`src/rtl/baccarat_dealer.sv`:
```
// Baccarat hand sequencer: deals six card slots, applies the natural and
// third-card rules from the external scorers, and latches the win lights.
module baccarat_dealer (
  input  logic       slow_clock,
  input  logic       resetb,
  input  logic [3:0] new_card,
  input  logic       new_game,
  input  logic [3:0] pscore,
  input  logic [3:0] dscore,
  output logic [3:0] pcard1,
  output logic [3:0] pcard2,
  output logic [3:0] pcard3,
  output logic [3:0] dcard1,
  output logic [3:0] dcard2,
  output logic [3:0] dcard3,
  output logic       player_win_light,
  output logic       dealer_win_light,
  output logic       done
);

  localparam int unsigned CARD_W  = 4;
  localparam int unsigned STATE_W = 3;

  localparam logic [STATE_W-1:0] S_DEAL_P1   = 3'd0;
  localparam logic [STATE_W-1:0] S_DEAL_D1   = 3'd1;
  localparam logic [STATE_W-1:0] S_DEAL_P2   = 3'd2;
  localparam logic [STATE_W-1:0] S_DEAL_D2   = 3'd3;
  localparam logic [STATE_W-1:0] S_EVAL      = 3'd4;
  localparam logic [STATE_W-1:0] S_BANK_EVAL = 3'd5;
  localparam logic [STATE_W-1:0] S_RESULT    = 3'd6;
  localparam logic [STATE_W-1:0] S_DONE      = 3'd7;

  logic [STATE_W-1:0] state, state_d;
  logic [CARD_W-1:0]  pcard1_d, pcard2_d, pcard3_d;
  logic [CARD_W-1:0]  dcard1_d, dcard2_d, dcard3_d;
  logic               player_win_d, dealer_win_d, done_d;
  logic [CARD_W-1:0]  p3v;
  logic               bank_draw;

  // Banker third-card table, indexed by banker score and player's third card value
  always_comb begin
    p3v       = (pcard3 <= CARD_W'(9)) ? pcard3 : '0;
    bank_draw = 1'b0;
    case (dscore)
      4'd0, 4'd1, 4'd2: bank_draw = 1'b1;
      4'd3:             bank_draw = (p3v != 4'd8);
      4'd4:             bank_draw = (p3v >= 4'd2) && (p3v <= 4'd7);
      4'd5:             bank_draw = (p3v >= 4'd4) && (p3v <= 4'd7);
      4'd6:             bank_draw = (p3v >= 4'd6) && (p3v <= 4'd7);
      default:          bank_draw = 1'b0;
    endcase
  end

  // Next-state and next-register values
  always_comb begin
    state_d      = state;
    pcard1_d     = pcard1;
    pcard2_d     = pcard2;
    pcard3_d     = pcard3;
    dcard1_d     = dcard1;
    dcard2_d     = dcard2;
    dcard3_d     = dcard3;
    player_win_d = player_win_light;
    dealer_win_d = dealer_win_light;
    case (state)
      S_DEAL_P1: begin
        pcard1_d = new_card;
        state_d  = S_DEAL_D1;
      end
      S_DEAL_D1: begin
        dcard1_d = new_card;
        state_d  = S_DEAL_P2;
      end
      S_DEAL_P2: begin
        pcard2_d = new_card;
        state_d  = S_DEAL_D2;
      end
      S_DEAL_D2: begin
        dcard2_d = new_card;
        state_d  = S_EVAL;
      end
      S_EVAL: begin
        if ((pscore >= 4'd8) || (dscore >= 4'd8)) begin
          state_d = S_RESULT;
        end else if (pscore <= 4'd5) begin
          pcard3_d = new_card;
          state_d  = S_BANK_EVAL;
        end else begin
          if (dscore <= 4'd5) dcard3_d = new_card;
          state_d = S_RESULT;
        end
      end
      S_BANK_EVAL: begin
        if (bank_draw) dcard3_d = new_card;
        state_d = S_RESULT;
      end
      S_RESULT: begin
        player_win_d = (pscore >= dscore);
        dealer_win_d = (dscore >= pscore);
        state_d      = S_DONE;
      end
      S_DONE: begin
        if (new_game) begin
          pcard1_d     = '0;
          pcard2_d     = '0;
          pcard3_d     = '0;
          dcard1_d     = '0;
          dcard2_d     = '0;
          dcard3_d     = '0;
          player_win_d = 1'b0;
          dealer_win_d = 1'b0;
          state_d      = S_DEAL_P1;
        end
      end
      default: state_d = S_DEAL_P1;
    endcase
    done_d = (state_d == S_DONE);
  end

  always_ff @(posedge slow_clock or negedge resetb) begin
    if (!resetb) begin
      state            <= S_DEAL_P1;
      pcard1           <= '0;
      pcard2           <= '0;
      pcard3           <= '0;
      dcard1           <= '0;
      dcard2           <= '0;
      dcard3           <= '0;
      player_win_light <= 1'b0;
      dealer_win_light <= 1'b0;
      done             <= 1'b0;
    end else begin
      state            <= state_d;
      pcard1           <= pcard1_d;
      pcard2           <= pcard2_d;
      pcard3           <= pcard3_d;
      dcard1           <= dcard1_d;
      dcard2           <= dcard2_d;
      dcard3           <= dcard3_d;
      player_win_light <= player_win_d;
      dealer_win_light <= dealer_win_d;
      done             <= done_d;
    end
  end

endmodule

```
`config.mk`:
```
export PLATFORM = asap7
export DESIGN_NAME = baccarat_dealer
export DESIGN_NICKNAME = d
export VERILOG_FILES = /design/src/rtl/baccarat_dealer.sv
export SDC_FILE = /design/constraint.sdc
export NUM_CORES = 1
export LEC_CHECK = 0
export ABC_AREA = 1
export BUFFER_PORTS_ARGS = -buffer_cell BUFx2_ASAP7_75t_R
export CORE_UTILIZATION = 32
export CORNER = TC
export DETAILED_ROUTE_END_ITERATION = 16
export MAX_ROUTING_LAYER = M5
export RECOVER_POWER = 50
export SETUP_SLACK_MARGIN = 10.0
export SLEW_MARGIN = 20
export SYNTH_ARGS = -nofsm -noshare
export SYNTH_HDL_FRONTEND = slang
export SYNTH_SLANG_ARGS = --single-unit
export TNS_END_PERCENT = 100
```
`constraint.sdc`:
```
# times in ps, capacitances in fF
create_clock -name slow_clock -period 240 [get_ports slow_clock]
set_input_delay 48 -clock slow_clock [delete_from_list [all_inputs] [get_ports slow_clock]]
set_output_delay 48 -clock slow_clock [all_outputs]
set_load 1 [all_outputs]
```
# Word level (Yosys, flattened, before mapping)
# Index checks and enable logic that the tools add are counted.
# word_totals
word_cells,85
register_bits,30
output_inout_bits,27
input_bits,15
# op_classes
n_reduce_logical,21
magnitude_cmp,11
n_eq_ne,21
mux,22
# ops
op,n
$pmux 4 s2,5
$mux 4,8
$pmux 3 s8,1
$eq 3x3->1 const B,5
$eq 4x3->1 const B,3
$le 4x3->1 const B,3
$ne 2x2->1 const B,6
$pmux 4 s3,1
$reduce_bool 2->1,6
$reduce_and 2->1,5
$eq 4x2->1 const B,2
$ge 4x3->1 const B,2
$ge 4x4->1,2
$ge 4x4->1 const B,2
$eq 3x2->1 const B,2
$reduce_and 6->1,1
$pmux 1 s5,1
$eq 4x1->1 const B,1
$ge 4x2->1 const B,1
$le 4x4->1 const B,1
$logic_not 4->1,1
$mux 2,2
$ne 4x4->1 const B,1
$pmux 1 s2,2
9 further kinds,11

# Logic depth before layout (Yosys ltp)
# depth
word_depth,7
ltp_mapped,8

# Worst setup path after synthesis
# OpenSTA, ideal clock, no wires.
# synth_path
path_kind,register to register
start,register state[1]
end,register dcard3[0]
path_slack_ps,12.3
arrival_ps,205.5
t_required_ps,217.8
stages_incl_launch_ff,8
path_buffers,1
setup_time_ps,22.2
cell_sequence,DFFASRHQNx1 > BUFx12f > NOR2x2 > AND3x4 > NOR2x2 > NAND2x2 > NOR3x1 > NOR2x1
# synth_via
elab_chain_len,3
elab_cells_between_ends,11
classes_between,eq/ne: 8; mux: 1; reduce/logical: 2
# synth_lines
element,line_no,text
"start, declared",33,"logic [STATE_W-1:0] state, state_d;"
"start signal, assigned",133,state <= state_d;
$eq 3x3->1,65,case (state)
$ne 2x2->1 (no line) / $reduce_bool 3->1 (equally long branches),-,
$reduce_and 6->1 (no line),-,
"end signal, assigned",139,dcard3 <= dcard3_d;
"end, declared",15,"output logic [3:0] dcard3,"
# Several ways; a longest one is shown, not always the timed one.
# A chain may end at the register's enable or synchronous reset.

# Worst setup path in the final report
# layout_path
start,register state[2]
end,register dcard3[0]
# The elaborated chain is that of the path after synthesis.

==> reports/summary.txt <==
post-route ant nets: 0
gr usage total: 7.21%
sequential power share: 28.1%
Congestion Overflow GR: 0
DRT M2 WL: 220 um
fin area: 35.4 um2
Cell Area, Placed: 33.5 um2
Post-Route Skew: 3.80 ps
WL/cell: 1.49 um
CP most frequent cell: NOR2x1
Critical Path Start Type: flop
Setup WS post-layout: 1.67 ps
Root Driver: BUFx2
final-layout fill cell count: 467
final core utilization: 41.8%
WS Path Type: reg2reg
internal power: 0.582 mW
clock-pin slew on the worst setup and hold paths: 31 ps
final hold violations: 0
Final Power: 1.00 mW
Nets: 309
endpoints failing setup: 0
first-pass GRT wire length: 872 um
switching share of total power: 42.0%
combinational power share: 62.4%
Worst path slowest cell: DFFASRHQNx1
R2R Path Start: state[2]$_DFF_PN0_
Worst VDD drop: 6.02 mV
WP buf/inv: 2
max incr delay on CP: 70 ps
CP Capture Type: flop
Reg2Reg Depth: 8
largest net degree at the start of global routing: 31
drt pass-1 iters: 3
CP top delay family: simple AND/OR/NAND/NOR gates
Sw Pwr: 0.421 mW
I/O Buffers: 41
Clk pwr share: 9.4%
yosys warns: 1
Synth Flop Type: DFFASRHQNx1
reg2reg setup slack: 2 ps
status: finished clean
Slew @ Worst Pin: 134 ps
vias in the first global route: 1,836
drt initial violations: 29
quantity of hold-fixing buffers added after cts: 0
I/O pin count: 42
Final GP Congestion: 0.580
Max Clk Rate: 4200 MHz
hold crit path type: in2async
LEAKAGE: 23.4 nW
Post-Syn Area: 27.5 um2
RSZ-0062 raised after global routing: true
Chip Height: 11.3 um
Mapped Cells: 205
DP Worst Slack: 5.19 ps
Worst-Skew Late Latency: 52 ps
CTS max path bufs: 2
WL M4: 38 um
post-layout min period: 238 ps
Yosys top cell by area: DFFASRHQNx1
Worst R2R End: dcard3[0]$_DFFE_PN0P_
sequential area share after synthesis: 41.4%
Final HPWL DP: 422 um
DIE AREA: 127 um2
Avg Cell Area, Syn: 0.134 um2
uppermost routed layer: M5
max_cap viols: 0
TritonCTS Buffers: 5
Setup TNS: 0 ps
Worst Path Required: 275 ps
DRC errors left: 0
max_slew headroom: 58.2%
die boundary width: 11.3 um
Commonest cells post-synth: 46 x INVx1, 30 x DFFASRHQNx1, 25 x NOR2x1
crit path cell chain: BUFx6f -> INVx8 -> NAND3x2 -> OAI21x1 -> NOR2x1 -> NAND2x2 -> NOR3x1 -> NOR2x1
Max Slew Vio Count: 0
worst-path fanout max: 7
TritonCTS clock tree: built
CTS H-tree lvls: 2
WP data arrival: 273 ps
fin crit share: 99.3%
Yosys reg bits: 30
top post-synthesis cells by area: DFFASRHQNx1 41%, NOR2x1 8.0%, INVx1 7.3%
Routed Wire Length: 540 um
ant diodes: 0
Rows: 34
# clock sinks: 30
core area: 84.8 um2
area share of the largest cell type after synthesis: 41.4%
Power Dens Cells: 28,400 nW/um2
DR vias/cell: 5.23
library cells used by synthesis: 31
Initial Utilization: 32.4%
DR vias: 1,900
Post-synth ARST share: 100%
WL M3: 263 um
cell with the most instances after synthesis: INVx1
P&R area growth vs syn: 28.9%
layout cell share with drive strength beyond 1: 38.0%
[flip-flops by register name, indices dropped and copies added (netlist names)]
name and cells:
state 3, dealer_win_light 1, dcard1 4, pcard3 4
player_win_light 1, dcard3 4, pcard1 4, done 1
pcard2 4, dcard2 4
[worst max path at each step]
stage,from,end,depth (start not counted)
global route,state[2]$_DFF_PN0_,dcard3[0]$_DFFE_PN0P_,8
global placement,state[1]$_DFF_PN0_,dcard3[0]$_DFFE_PN0P_,7
floorplan,state[1]$_DFF_PN0_,dcard3[0]$_DFFE_PN0P_,7
finish,state[2]$_DFF_PN0_,dcard3[0]$_DFFE_PN0P_,8
CTS,state[2]$_DFF_PN0_,dcard3[0]$_DFFE_PN0P_,8
detailed placement,state[1]$_DFF_PN0_,dcard3[0]$_DFFE_PN0P_,7
[worst reg2reg max path: cells and delay by family, from the launching register on]
family,cells,stage delay [ps]
AND/OR/NAND/NOR,5,94
buffers and inverters,2,43
AO/OA/AOI/OAI,1,15
flip-flops,1,70
[power groups by stage]
stage	sequential [mW]	clock, mW	combinational [mW]
6_report	0.282	0.0946	0.627
5_1_grt	0.286	0.101	0.659
4_1_cts	0.283	0.0961	0.604
3_5_place_dp	0.288	0	0.586
3_3_place_gp	0.288	0	0.581
2_1_floorplan	0.288	0	0.475
[timing repair]
action,CTS,global route
pin swaps,5,10
gates resized for setup,3,7
setup buffers,5,5
setup endpoints to repair,20,19
[per-stage QoR]
step | instances | hold slack [ps]
after floorplan | 234 | 26.8
after global placement | 345 | 59.7
final | 363 | 13.9
after global routing | 363 | 11.8
after detailed placement | 345 | 58.8
after CTS | 358 | 15.1
[cell usage in the layout, fill, tap and decap left out, drive strengths merged]
master     count
OAI21          4
AOI22          1
NOR2          28
OA21           2
NOR3           4
DFFASRHQN     30
BUF           64
OA22           1
INV           50
XNOR2          1
AND2          18
TIEHI         30
AO21          24
MAJ            1
NAND3          2
AOI21         13
AND3           4
OAI22          1
NAND2         12
OR3            2
AO32           3
[layer usage]
metal,GRT usage (%),vias up
M1,-,778
M5,1.98,0
M4,1.87,25
M6,-,0
M3,10.9,83
M7,-,-
M2,12.3,1014
[logic make-up after synthesis]
logic type,share of synthesized area (%)
AOI/OAI and AO/OA,18.7
and+or+nand+nor,27.1
other,0.159
buffers and inverters,11.6
DFF,41.4
adders and majority gates,0.478
xor gates and xnor gates,0.584
[cell type report]
cell class	instances	area (um2)	area share (%)
clock inverters	2	0.146	0.412
tie cells	30	1.31	3.71
inverters	48	2.30	6.51
well taps	68	1.98	5.60
flip-flops and latches	30	11.4	32.1
clock buffers	6	0.539	1.52
multi-input cells	121	13.0	36.7
repair buffers	58	4.74	13.4
No activity file was read; power rests on OpenSTA's default activity.
